--- config.mk ---
export PLATFORM = ihp-sg13g2
export DESIGN_NAME = dcache_uncache_wbuf
export DESIGN_NICKNAME = d
export VERILOG_FILES = /design/src/rtl/dcache_pkg.sv /design/src/rtl/wbuf_fifo.sv /design/src/rtl/dcache_uncache_wbuf.sv
export SDC_FILE = /design/constraint.sdc
export NUM_CORES = 1
export LEC_CHECK = 0
export BUFFER_PORTS_ARGS = -buffer_cell sg13g2_buf_2
export CORE_ASPECT_RATIO = 2
export CORE_MARGIN = 30
export CORE_UTILIZATION = 50
export DETAILED_ROUTE_END_ITERATION = 8
export PLACE_DENSITY = 0.75
export SLEW_MARGIN = 10
export SYNTH_ARGS = -nofsm -noshare
export SYNTH_HDL_FRONTEND = slang
export SYNTH_SLANG_ARGS = --single-unit
--- constraint.sdc ---
create_clock -name clk -period 1.7 [get_ports clk]
set_clock_uncertainty 0.1 [all_clocks]
set_input_delay 0.085 -clock clk [delete_from_list [all_inputs] [get_ports clk]]
set_output_delay 0.085 -clock clk [all_outputs]
set_load 0.05 [all_outputs]
--- src/rtl/dcache_pkg.sv ---
// Shared definitions for the uncached data-side bridge.
//   - SZ_BYTE / SZ_HALF / SZ_WORD : access size encodings (3 behaves as word)
//   - load_state_e                : load FSM states
//   - wbuf_entry_t                : one buffered store {addr, data, size, wstrb}
package dcache_pkg;

    localparam logic [1:0] SZ_BYTE = 2'd0;
    localparam logic [1:0] SZ_HALF = 2'd1;
    localparam logic [1:0] SZ_WORD = 2'd2;

    typedef enum logic [2:0] {
        ST_IDLE  = 3'd0,
        ST_DRAIN = 3'd1,
        ST_RREQ  = 3'd2,
        ST_RWAIT = 3'd3,
        ST_RESP  = 3'd4
    } load_state_e;

    typedef struct packed {
        logic [31:0] addr;
        logic [31:0] data;
        logic [1:0]  size;
        logic [3:0]  wstrb;
    } wbuf_entry_t;

endpackage

--- src/rtl/wbuf_fifo.sv ---
// Circular write buffer holding retired uncached stores until the bus takes them.
// Ports:
//   clk, rstn          : clock, asynchronous active-low reset
//   push_i/push_entry_i: enqueue one entry at the clock edge (caller guarantees !full_o)
//   pop_i              : drop the head entry at the clock edge (caller guarantees !empty_o)
//   head_o             : oldest entry, valid while !empty_o
//   count_o            : registered occupancy
//   full_o, empty_o    : decoded from count_o
module wbuf_fifo
    import dcache_pkg::*;
#(
    parameter int DEPTH = 4
) (
    input  logic                   clk,
    input  logic                   rstn,
    input  logic                   push_i,
    input  wbuf_entry_t            push_entry_i,
    input  logic                   pop_i,
    output wbuf_entry_t            head_o,
    output logic [$clog2(DEPTH):0] count_o,
    output logic                   full_o,
    output logic                   empty_o
);
    localparam int PW = $clog2(DEPTH);

    wbuf_entry_t   mem_q [DEPTH];
    logic [PW-1:0] wr_ptr_q, wr_ptr_d;
    logic [PW-1:0] rd_ptr_q, rd_ptr_d;
    logic [PW:0]   count_q, count_d;

    // DEPTH is a power of two, so pointers wrap by plain overflow.
    always_comb begin
        wr_ptr_d = wr_ptr_q;
        rd_ptr_d = rd_ptr_q;
        count_d  = count_q;
        if (push_i) wr_ptr_d = wr_ptr_q + PW'(1);
        if (pop_i)  rd_ptr_d = rd_ptr_q + PW'(1);
        case ({push_i, pop_i})
            2'b10:   count_d = count_q + (PW+1)'(1);
            2'b01:   count_d = count_q - (PW+1)'(1);
            default: count_d = count_q;
        endcase
    end

    always_ff @(posedge clk or negedge rstn) begin
        if (!rstn) begin
            wr_ptr_q <= '0;
            rd_ptr_q <= '0;
            count_q  <= '0;
        end else begin
            wr_ptr_q <= wr_ptr_d;
            rd_ptr_q <= rd_ptr_d;
            count_q  <= count_d;
        end
    end

    // Storage is not reset: contents are meaningless once the pointers clear.
    always_ff @(posedge clk) begin
        if (push_i) mem_q[wr_ptr_q] <= push_entry_i;
    end

    assign head_o  = mem_q[rd_ptr_q];
    assign count_o = count_q;
    assign full_o  = (count_q == (PW+1)'(DEPTH));
    assign empty_o = (count_q == '0);

endmodule

--- src/rtl/dcache_uncache_wbuf.sv ---
// Uncached data-access bridge: pipeline load/store port <-> memory bus.
// Stores retire into wbuf_fifo and drain in order; loads wait for the buffer
// to empty, issue a single read, and return extended byte/half/word data.
// Ports:
//   clk, rstn                       : clock, asynchronous active-low reset
//   *_pipeline_dcache / pipeline_*  : request from the pipeline
//   dcache_pipeline_ready/stall     : completion (stall = ~ready)
//   dout_dcache_pipeline            : registered extended load data
//   *_dcache_mem / dcache_mem_*     : bus request side; mem_dcache_* : bus responses
//   wbuf_empty, wbuf_count          : buffer status for fence logic
//   dbg_load_state                  : current load FSM state
//
// Handshake: the pipeline holds valid and all request fields stable until a
// cycle with ready = 1; that cycle completes the request. On the bus, req and
// its fields stay stable until addrOK; a write is done at addrOK, a read
// completes on a later dataOK. Only one bus request is outstanding.
module dcache_uncache_wbuf
    import dcache_pkg::*;
#(
    parameter int wbuf_depth   = 4,
    parameter int offset_width = 2
) (
    input  logic                              clk,
    input  logic                              rstn,
    input  logic [31:0]                       addr_pipeline_dcache,
    input  logic [31:0]                       din_pipeline_dcache,
    input  logic                              type_pipeline_dcache,
    input  logic [1:0]                        pipeline_dcache_size,
    input  logic [3:0]                        pipeline_dcache_wstrb,
    input  logic                              pipeline_dcache_sext,
    input  logic                              pipeline_dcache_valid,
    output logic                              dcache_pipeline_ready,
    output logic                              dcache_pipeline_stall,
    output logic [31:0]                       dout_dcache_pipeline,
    output logic [31:0]                       addr_dcache_mem,
    output logic [31:0]                       dout_dcache_mem,
    input  logic [32*(2<<offset_width)-1:0]   din_mem_dcache,
    output logic                              dcache_mem_req,
    output logic                              dcache_mem_wr,
    output logic [1:0]                        dcache_mem_size,
    output logic [3:0]                        dcache_mem_wstrb,
    input  logic                              mem_dcache_addrOK,
    input  logic                              mem_dcache_dataOK,
    output logic                              wbuf_empty,
    output logic [$clog2(wbuf_depth):0]       wbuf_count,
    output logic [2:0]                        dbg_load_state
);
    localparam int RW = 32*(2<<offset_width);

    load_state_e state_q, state_d;
    logic [31:0] ld_addr_q, ld_addr_d;
    logic [1:0]  ld_size_q, ld_size_d;
    logic        ld_sext_q, ld_sext_d;
    logic [31:0] dout_q, dout_d;

    logic        store_acc, drain_act, wb_pop, wb_full, wb_empty;
    wbuf_entry_t push_entry, head_entry;
    logic [$clog2(wbuf_depth):0] wb_count;
    logic [31:0] raw_word, ext_word;

    // Only the low word of the wide read bus carries data.
    logic unused_rdata;
    assign unused_rdata = ^din_mem_dcache[RW-1:32];

    // Full test uses the registered count: no same-cycle pop bypass.
    assign store_acc = pipeline_dcache_valid & type_pipeline_dcache &
                       (state_q == ST_IDLE) & ~wb_full;
    // Drain runs in the background while idle and while a load waits on it.
    assign drain_act = ~wb_empty & ((state_q == ST_IDLE) | (state_q == ST_DRAIN));
    assign wb_pop    = drain_act & mem_dcache_addrOK;

    assign push_entry = '{addr:  addr_pipeline_dcache,
                          data:  din_pipeline_dcache,
                          size:  pipeline_dcache_size,
                          wstrb: pipeline_dcache_wstrb};

    wbuf_fifo #(.DEPTH(wbuf_depth)) u_wbuf (
        .clk          (clk),
        .rstn         (rstn),
        .push_i       (store_acc),
        .push_entry_i (push_entry),
        .pop_i        (wb_pop),
        .head_o       (head_entry),
        .count_o      (wb_count),
        .full_o       (wb_full),
        .empty_o      (wb_empty)
    );

    // Lane extraction: shift the addressed byte down to bit 0, then extend.
    always_comb begin
        raw_word = din_mem_dcache[31:0] >> {ld_addr_q[1:0], 3'b000};
        case (ld_size_q)
            SZ_BYTE: ext_word = {{24{ld_sext_q & raw_word[7]}},  raw_word[7:0]};
            SZ_HALF: ext_word = {{16{ld_sext_q & raw_word[15]}}, raw_word[15:0]};
            default: ext_word = raw_word;
        endcase
    end

    always_comb begin
        state_d               = state_q;
        ld_addr_d             = ld_addr_q;
        ld_size_d             = ld_size_q;
        ld_sext_d             = ld_sext_q;
        dout_d                = dout_q;
        dcache_pipeline_ready = store_acc;
        dcache_mem_req        = 1'b0;
        dcache_mem_wr         = 1'b0;
        addr_dcache_mem       = '0;
        dout_dcache_mem       = '0;
        dcache_mem_size       = SZ_BYTE;
        dcache_mem_wstrb      = '0;

        if (drain_act) begin
            dcache_mem_req   = 1'b1;
            dcache_mem_wr    = 1'b1;
            addr_dcache_mem  = head_entry.addr;
            dout_dcache_mem  = head_entry.data;
            dcache_mem_size  = head_entry.size;
            dcache_mem_wstrb = head_entry.wstrb;
        end

        case (state_q)
            ST_IDLE: begin
                if (pipeline_dcache_valid && !type_pipeline_dcache) begin
                    ld_addr_d = addr_pipeline_dcache;
                    ld_size_d = pipeline_dcache_size;
                    ld_sext_d = pipeline_dcache_sext;
                    state_d   = wb_empty ? ST_RREQ : ST_DRAIN;
                end
            end
            ST_DRAIN: begin
                if (wb_empty) state_d = ST_RREQ;
            end
            ST_RREQ: begin
                dcache_mem_req  = 1'b1;
                addr_dcache_mem = ld_addr_q;
                dcache_mem_size = ld_size_q;
                if (mem_dcache_addrOK) state_d = ST_RWAIT;
            end
            ST_RWAIT: begin
                if (mem_dcache_dataOK) begin
                    dout_d  = ext_word;
                    state_d = ST_RESP;
                end
            end
            ST_RESP: begin
                dcache_pipeline_ready = 1'b1;
                state_d               = ST_IDLE;
            end
            default: state_d = ST_IDLE;
        endcase
    end

    always_ff @(posedge clk or negedge rstn) begin
        if (!rstn) begin
            state_q   <= ST_IDLE;
            ld_addr_q <= '0;
            ld_size_q <= SZ_BYTE;
            ld_sext_q <= 1'b0;
            dout_q    <= '0;
        end else begin
            state_q   <= state_d;
            ld_addr_q <= ld_addr_d;
            ld_size_q <= ld_size_d;
            ld_sext_q <= ld_sext_d;
            dout_q    <= dout_d;
        end
    end

    assign dcache_pipeline_stall = ~dcache_pipeline_ready;
    assign dout_dcache_pipeline  = dout_q;
    assign wbuf_empty            = wb_empty;
    assign wbuf_count            = wb_count;
    assign dbg_load_state        = state_q;

endmodule

==> load_flow_metrics.sql, run 1 <==
INSERT INTO impl_metrics (metric_group, metric, value, unit) VALUES
('sta', 'fin_crit_sh', '92.80', '%'),
('routing', 'drt_wl_total', '61270', 'um'),
('critical_path', 'cp_data_arrival_time', '1.39', 'ns'),
('clock_tree', 'cts_inserted_buffers', '54', ''),
('critical_path', 'cpPeakStageDelay', '0.22', 'ns'),
('power_and_ir_drop', 'ir_drop', '9938', 'uV'),
('finish', 'n_antenna_cell', '0', ''),
('critical_path', 'critical-path-top-cell-by-count', 'sg13g2_buf_4', ''),
('routing', 'starting_drt_drc_count', '536', ''),
('global_routing', 'first_global_vias', '12180', ''),
('routing', 'dr_wl_metal4', '720', 'um'),
('placement', 'place_inst', '1694', ''),
('critical_path', 'startpoint_type', 'register', ''),
('clock_tree', 'clkSlewWorstSetupHoldPaths', '0.02', 'ns'),
('routing', 'firstDrtPassIters', '4', ''),
('finish', 'final_cells', '1845', ''),
('sta', 'timing_worst_slew_pin_value', '0.3320', 'ns'),
('routing', 'avgRoutedWirePerCell', '33.21', 'um'),
('yosys', 'synth_cells', '1128', ''),
('power_and_ir_drop', 'p_leak', '1649', 'nW'),
('sta', 'pins_over_their_fanout_limit', '0', ''),
('placement', 'portBuffers', '221', ''),
('yosys', 'ys_seq_elements', '357', ''),
('placement', 'gp_congestion', '0.5475', ''),
('yosys', 'synth.cell_area', '30110', 'sq um'),
('sta', 'report.final.setup_viol', '0', ''),
('global_routing', 'grt_start_max_net_pins', '9', ''),
('yosys', 'synth_sequential_area_ratio', '58.08', '%'),
('sta', 'fmaxAchievable', '633.8', 'MHz'),
('floorplanning', 'die_height', '407.1', 'um'),
('job', 'max_cap_viol_count', '0', ''),
('yosys', 'synth_top_cell_by_area', 'sg13g2_dfrbpq_1', ''),
('sta', 'rsz0062_at_grt', 'yes', ''),
('yosys', 'cell_variety_after_synth', '29', ''),
('hold_path', 'timing.hold.worst.class', 'in2reg', ''),
('sta', 'hold_viol_final', '0', ''),
('critical_path', 'required', '1.51', 'ns'),
('routing', 'detailroute.via_count', '10820', ''),
('yosys', 'area_fraction_of_the_dominant_cell_type_after_synthesis', '58.08', '%'),
('clock_tree', 'h-tree-depth', '3', ''),
('floorplanning', 'rows', '91', ''),
('critical_path', 'worstSetupPathType', 'reg2out', ''),
('finish', 'final_util', '64.91', '%'),
('sta', 'worst_slew_margin_rel', '86.76', '%'),
('routing', 'detail-route-antenna-nets', '0', ''),
('clock_tree', 'cts-root-buf', 'sg13g2_buf_16', ''),
('power_and_ir_drop', 'power.density_cell_area', '961.2', 'nW/um^2'),
('critical_path', 'timing.critical_path.slowest_stage_cell', 'sg13g2_dfrbpq_2', ''),
('yosys', 'synth_top_cells_by_area', 'sg13g2_dfrbpq_1 58%, sg13g2_mux2_1 19%, sg13g2_mux4_1 8.9%, sg13g2_buf_8 2.8%, sg13g2_mux2_2 1.7%', ''),
('critical_path', 'cp_cell_sequence', 'inv_1 > nor3_1 > buf_4 > buf_4 > buf_1 > a22oi_1 > inv_1 > buf_4', ''),
('yosys', 'ys_top_cells_by_count', '357 x sg13g2_dfrbpq_1, 318 x sg13g2_mux2_1, 70 x sg13g2_mux4_1', ''),
('floorplanning', 'pin_count', '446', ''),
('global_routing', 'antenna_found_initial', '0', ''),
('finish', 'syn_to_final_growth', '28.48', '%'),
('critical_path', 'critical_path_peak_fanout', '8', ''),
('global_routing', 'grtUsageTotal', '8.551', '%'),
('yosys', 'synthMostInstantiatedCell', 'sg13g2_dfrbpq_1', ''),
('placement', 'hpwl', '46770', 'um'),
('critical_path', 'worstSetupEndpointType', 'primary output', ''),
('finish', 'nNetsFinal', '2176', ''),
('routing', 'post-route-drc-count', '0', ''),
('sta', 'min_period', '1.578', 'ns'),
('yosys', 'synthesis.area_per_instance', '26.69', 'sq um'),
('run_status', 'outcome', 'finished clean', ''),
('routing', 'wl_metal2', '32360', 'um'),
('routing', 'post_drt_via_cell_ratio', '5.862', ''),
('floorplanning', 'die_outline_area', '95060', 'sq um'),
('floorplanning', 'placeableCoreArea', '59600', 'sq um'),
('clock_tree', 'tritoncts', 'built', ''),
('yosys', 'yosys_warnings', '1', ''),
('yosys', 'ys_dominant_reg_cell', 'sg13g2_dfrbpq_1', ''),
('clock_tree', 'cts_max_path_buffers', '3', ''),
('floorplanning', 'die-width', '233.5', 'um'),
('routing', 'route.metal3.wl', '28190', 'um'),
('global_routing', 'wire_length_of_the_first_global_routing_pass', '92270', 'um'),
('global_routing', 'grt_remaining_overflow', '0', ''),
('clock_tree', 'cts.sink_count', '357', ''),
('floorplanning', 'n_tap_cell', '0', ''),
('clock_tree', 'worst_skew_pair.late_latency', '0.28', 'ns'),
('floorplanning', 'start_util', '50.52', '%'),
('sta', 'slew_violations', '0', ''),
('finish', 'layout-drive-gt1-share', '21.14', '%'),
('finish', 'filler_cell_count', '2600', '');
==> registers in the layout (all words and copies together), names as in the netlist <==
register / flops
dbg_load_state: 3
dout_dcache_pipeline: 32
ld_size_q: 2
u_wbuf.count_o: 3
u_wbuf.wr_ptr_q: 2
u_wbuf.rd_ptr_q: 2
ld_addr_q: 32
ld_sext_q: 1
u_wbuf.mem_q: 280
==> report_power, final <==
part	switching (mW)	internal (mW)
registers	1.28	16.1
clock network	2.49	4.91
logic	6.31	6.06
total	10.1	27.1
==> final cells by class <==
cell class / count / area (sq um) / area share (%)
clock buffer: 58 / 2609 / 6.744
inverter: 39 / 212.3 / 0.5487
multi-input combinational: 645 / 11150 / 28.81
sequential: 357 / 17490 / 45.21
tie: 280 / 2032 / 5.253
timing repair buffer: 466 / 5195 / 13.43
==> cell families after synthesis <==
group	share of synthesized area (%)
flip-flops	58.08
AND/OR/NAND/NOR	3.417
multiplexers	29.68
buffers and inverters	4.887
other	0.02410
AO/OA/AOI/OAI	3.575
XOR/XNOR	0.3374
==> cells in the final DEF (no fill, tap or decap), types with 35 or more instances in the layout <==
cell / count
sg13g2_inv_1: 39
sg13g2_mux2_1: 318
sg13g2_dlygate4sd3_1: 90
sg13g2_a22oi_1: 35
sg13g2_and2_1: 42
sg13g2_buf_1: 77
sg13g2_mux4_1: 70
sg13g2_buf_16: 57
sg13g2_buf_2: 234
sg13g2_buf_4: 54
sg13g2_tiehi: 280
sg13g2_dfrbpq_1: 355
sg13g2_nand2_1: 36
==> worst max-delay path: cells and delay by family (launching register included) <==
family | cells | cell delay, ns
buffers and inverters | 6 | 0.70
DFF | 1 | 0.22
and+or+nand+nor | 1 | 0.11
AOI/OAI and AO/OA | 1 | 0.09
==> through the flow <==
step | power (mW) | hold slack, ns | setup slack [ns] | setup TNS [ns] | cell area, sq um
after floorplan | 25.97 | 0.08201 | 0.08360 | 0 | 32140
after global placement | 29.10 | 0.1753 | 0.09181 | 0 | 34290
after detailed placement | 29.36 | 0.1839 | 0.05955 | 0 | 34290
after CTS | 37.13 | 0.0008707 | -0.01337 | -0.06351 | 38500
after global routing | 38.64 | 0.01347 | -0.01222 | -0.01896 | 38690
final | 37.19 | 0.03865 | 0.1223 | 0 | 38690
==> path summary, 6_finish.rpt <==
path,start,end,slack [ns],depth (start not counted)
max in group asynchronous,rstn,ld_addr_q[25],0.63,4
min in group asynchronous,rstn,ld_addr_q[27],0.34,2
worst min-delay path,din_mem_dcache[17],dout_dcache_pipeline[9],0.04,3
worst max-delay path,dbg_load_state[1],addr_dcache_mem[0],0.12,8
worst min register to register,dout_dcache_pipeline[30],dout_dcache_pipeline[30],0.19,2
worst max register to register,dbg_load_state[0],u_wbuf.mem_q[2][42],0.16,6
==> routing by layer <==
| metal | vias up | part of all wire, % | GRT usage [%] |
|---|---|---|---|
| Metal1 | 5620 | - | - |
| Metal2 | 5080 | 53 | 20.90 |
| Metal3 | 115 | 46 | 13.88 |
| Metal4 | 0 | 1.2 | 0.1417 |
| Metal5 | - | 0 | 0 |
==> timing repair <==
| action | CTS | global route |
|---|---|---|
| resized for setup | 25 | 34 |
| pin swaps | 1 | 1 |
| setup endpoints to repair | 42 | 86 |
| hold endpoints to repair | 336 | 0 |
| hold buffers | 90 | 0 |
| setup buffers | 1 | 2 |
No activity file was read; power rests on OpenSTA's default activity.
==> inputs of run 2 (changes only) <==
==> constraint.sdc (replaced) <==
create_clock -name clk -period 1.7 [get_ports clk]
set_clock_uncertainty 0.1 [all_clocks]
set_input_delay 0.255 -clock clk [delete_from_list [all_inputs] [get_ports clk]]
set_output_delay 0.255 -clock clk [all_outputs]
set_load 0.05 [all_outputs]
==> load_flow_metrics.sql, run 2 (synthesized netlist as in run 1, its figures left out) <==
INSERT INTO impl_metrics (metric_group, metric, value, unit) VALUES
('sta', 'timing_worst_slew_pin_value', '0.3218', 'ns'),
('floorplanning', 'rows', '91', ''),
('power_and_ir_drop', 'power.density_cell_area', '1001', 'nW/um^2'),
('clock_tree', 'cts.sink_count', '357', ''),
('floorplanning', 'pin_count', '446', ''),
('floorplanning', 'die_outline_area', '95060', 'sq um'),
('finish', 'n_antenna_cell', '0', ''),
('placement', 'portBuffers', '221', ''),
('power_and_ir_drop', 'pwr-share-comb', '33.7', '%'),
('finish', 'final_util', '62.97', '%'),
('routing', 'avgRoutedWirePerCell', '34.51', 'um'),
('critical_path', 'ff2ff_path_depth', '8', ''),
('finish', 'filler_cell_count', '2720', ''),
('finish', 'max_ffs_per_register', '280', ''),
('critical_path', 'startpoint', 'u_wbuf.rd_ptr_q[1]', ''),
('sta', 'fin_crit_sh', '96.30', '%'),
('finish', 'top_register', 'u_wbuf.mem_q', ''),
('global_routing', 'grtUsageTotal', '8.355', '%'),
('finish', 'stdcell_area', '37530', 'sq um'),
('global_routing', 'first_global_vias', '11610', ''),
('critical_path', 'worstSetupEndpointType', 'primary output', ''),
('sta', 'report.final.setup_viol', '0', ''),
('critical_path', 'critical-path-top-cell-by-count', 'sg13g2_buf_4', ''),
('clock_tree', 'cts-root-buf', 'sg13g2_buf_16', ''),
('sta', 'rsz0062_at_grt', 'yes', ''),
('critical_path', 'path_depth', '6', ''),
('finish', 'syn_to_final_growth', '24.65', '%'),
('critical_path', 'cp_data_arrival_time', '1.28', 'ns'),
('placement', 'hpwl', '47120', 'um'),
('clock_tree', 'worst_skew_pair.late_latency', '0.28', 'ns'),
('sta', 'layout_setup_ws', '0.06291', 'ns'),
('placement', 'gp_congestion', '0.5475', ''),
('clock_tree', 'cts_max_path_buffers', '3', ''),
('finish', 'layout-drive-gt1-share', '23.26', '%'),
('run_status', 'outcome', 'finished clean', ''),
('power_and_ir_drop', 'p_clk_share', '19.7', '%'),
('critical_path', 'worst-r2r-setup-slack', '0.10', 'ns'),
('global_routing', 'grt_remaining_overflow', '0', ''),
('sta', 'min_period', '1.637', 'ns'),
('power_and_ir_drop', 'p_switching', '10.14', 'mW'),
('clock_tree', 'tritoncts', 'built', ''),
('critical_path', 'startpoint_type', 'register', ''),
('floorplanning', 'die_height', '407.1', 'um'),
('power_and_ir_drop', 'ir_drop', '12390', 'uV'),
('floorplanning', 'start_util', '50.52', '%'),
('global_routing', 'wire_length_of_the_first_global_routing_pass', '89570', 'um'),
('critical_path', 'critical_path.n_buffers_inverters', '4', ''),
('critical_path', 'critical_path.reg2reg.endpoint', 'u_wbuf.mem_q[2][56]', ''),
('routing', 'detail-route-antenna-nets', '0', ''),
('critical_path', 'cpPeakStageDelay', '0.24', 'ns'),
('critical_path', 'setup.worst_path.end', 'addr_dcache_mem[10]', ''),
('floorplanning', 'n_tap_cell', '0', ''),
('clock_tree', 'cts_inserted_buffers', '54', ''),
('critical_path', 'required', '1.34', 'ns'),
('sta', 'worst_slew_margin_rel', '87.16', '%'),
('finish', 'most_common_library_cell_in_the_layout_ignoring_fill_and_taps', 'sg13g2_dfrbpq_1', ''),
('placement', 'dpl_cell_area', '34290', 'sq um'),
('routing', 'detailroute.via_count', '10520', ''),
('floorplanning', 'die-width', '233.5', 'um'),
('routing', 'post-route-drc-count', '0', ''),
('power_and_ir_drop', 'swShare', '27.00', '%'),
('finish', 'commonest_cells_after_routing_fill_and_taps_aside', '350 x sg13g2_dfrbpq_1, 318 x sg13g2_mux2_1, 280 x sg13g2_tiehi, 217 x sg13g2_buf_2, 79 x sg13g2_buf_1', ''),
('routing', 'post_drt_via_cell_ratio', '5.998', ''),
('global_routing', 'antenna_found_initial', '0', ''),
('clock_tree', 'clkSlewWorstSetupHoldPaths', '0.02', 'ns'),
('hold_path', 'timing.hold.worst.class', 'in2reg', ''),
('floorplanning', 'placeableCoreArea', '59600', 'sq um'),
('placement', 'dpl_worst_slack', '0.08302', 'ns'),
('critical_path', 'critical_path_peak_fanout', '8', ''),
('critical_path', 'timing.critical_path.slowest_stage_cell', 'sg13g2_dfrbpq_2', ''),
('global_routing', 'grt_start_max_net_pins', '9', ''),
('routing', 'firstDrtPassIters', '4', ''),
('critical_path', 'worst_r2r_startpoint', 'u_wbuf.count_o[0]', ''),
('critical_path', 'cp_cell_sequence', 'buf_8 > buf_4 > mux4_1 > a22oi_1 > inv_1 > buf_4', ''),
('routing', 'starting_drt_drc_count', '501', ''),
('sta', 'slew_violations', '0', ''),
('routing', 'drt_wl_total', '60530', 'um'),
('power_and_ir_drop', 'power_frac_seq', '46.5', '%'),
('sta', 'pins_over_their_fanout_limit', '0', ''),
('power_and_ir_drop', 'p_leak', '1693', 'nW'),
('critical_path', 'worstSetupPathType', 'reg2out', ''),
('finish', 'nNetsFinal', '2085', ''),
('clock_tree', 'h-tree-depth', '3', ''),
('job', 'max_cap_viol_count', '0', ''),
('power_and_ir_drop', 'internal_power_of_the_cells', '27.42', 'mW'),
('sta', 'hold_viol_final', '0', ''),
('sta', 'fmaxAchievable', '610.8', 'MHz'),
('critical_path', 'timing.critical_path.max_delay_family', 'buffers and inverters', '');
## run 2: how the worst min path moves through the flow
stage                              from                        to  cells after the start
4_1_cts            pipeline_dcache_sext                 ld_sext_q                      2
5_1_grt          din_pipeline_dcache[4]       u_wbuf.mem_q[2][10]                      2
3_5_place_dp   dout_dcache_pipeline[17]  dout_dcache_pipeline[17]                      2
2_1_floorplan        u_wbuf.mem_q[0][0]        u_wbuf.mem_q[0][0]                      1
3_3_place_gp   dout_dcache_pipeline[16]  dout_dcache_pipeline[16]                      2
6_report           pipeline_dcache_sext                 ld_sext_q                      2
## run 2: layout make-up
type / count / area, sq um / area share [%]
clock buffer: 58 / 2609 / 6.951
inverter: 39 / 221.4 / 0.5897
tie: 280 / 2032 / 5.414
sequential: 357 / 17500 / 46.63
timing repair buffer: 375 / 3995 / 10.64
multi-input combinational: 645 / 11170 / 29.77
## run 2: worst register-to-register path, stage by stage (launching register included)
cell	delay (ns)
sg13g2_dfrbpq_2	0.20
sg13g2_buf_1	0.09
sg13g2_nor2_1	0.06
sg13g2_a21oi_2	0.11
sg13g2_and2_1	0.19
sg13g2_nand3_1	0.17
sg13g2_buf_8	0.13
sg13g2_buf_1	0.24
sg13g2_mux2_1	0.20
## run 2: timing repair
action                                  in CTS  in global routing
hold buffers                                 0                  0
pin swaps                                    1                  4
gates resized for setup                     43                 54
endpoints found under the setup margin      70                 70
setup buffers                                4                  9
## run 2: stage by stage
step | setup TNS (ns) | instances | hold slack (ns) | total power [mW]
floorplan | 0 | 1407 | 0.1986 | 26.00
global placement | 0 | 1683 | 0.1761 | 29.24
detailed placement | 0 | 1683 | 0.1875 | 29.49
CTS | -0.04213 | 1745 | 0.03621 | 37.28
global route | -0.2472 | 1754 | 0.02407 | 38.98
finish | 0 | 1754 | 0.07534 | 37.56
## run 2: routing by layer
metal | track usage, % | routed length [um] | vias to the layer above
Metal5 | 0 | 0 | -
Metal4 | 0.004571 | 1021 | 0
Metal3 | 13.71 | 28250 | 154
Metal2 | 20.36 | 31260 | 4925
Metal1 | - | - | 5442
## run 2: power groups by stage
stage	sequential, mW	combinational [mW]	clock (mW)
6_report	17.5	12.7	7.42
5_1_grt	17.8	13.5	7.75
4_1_cts	17.5	12.3	7.46
3_5_place_dp	17.6	11.9	0
3_3_place_gp	17.4	11.8	0
2_1_floorplan	17.5	8.47	0
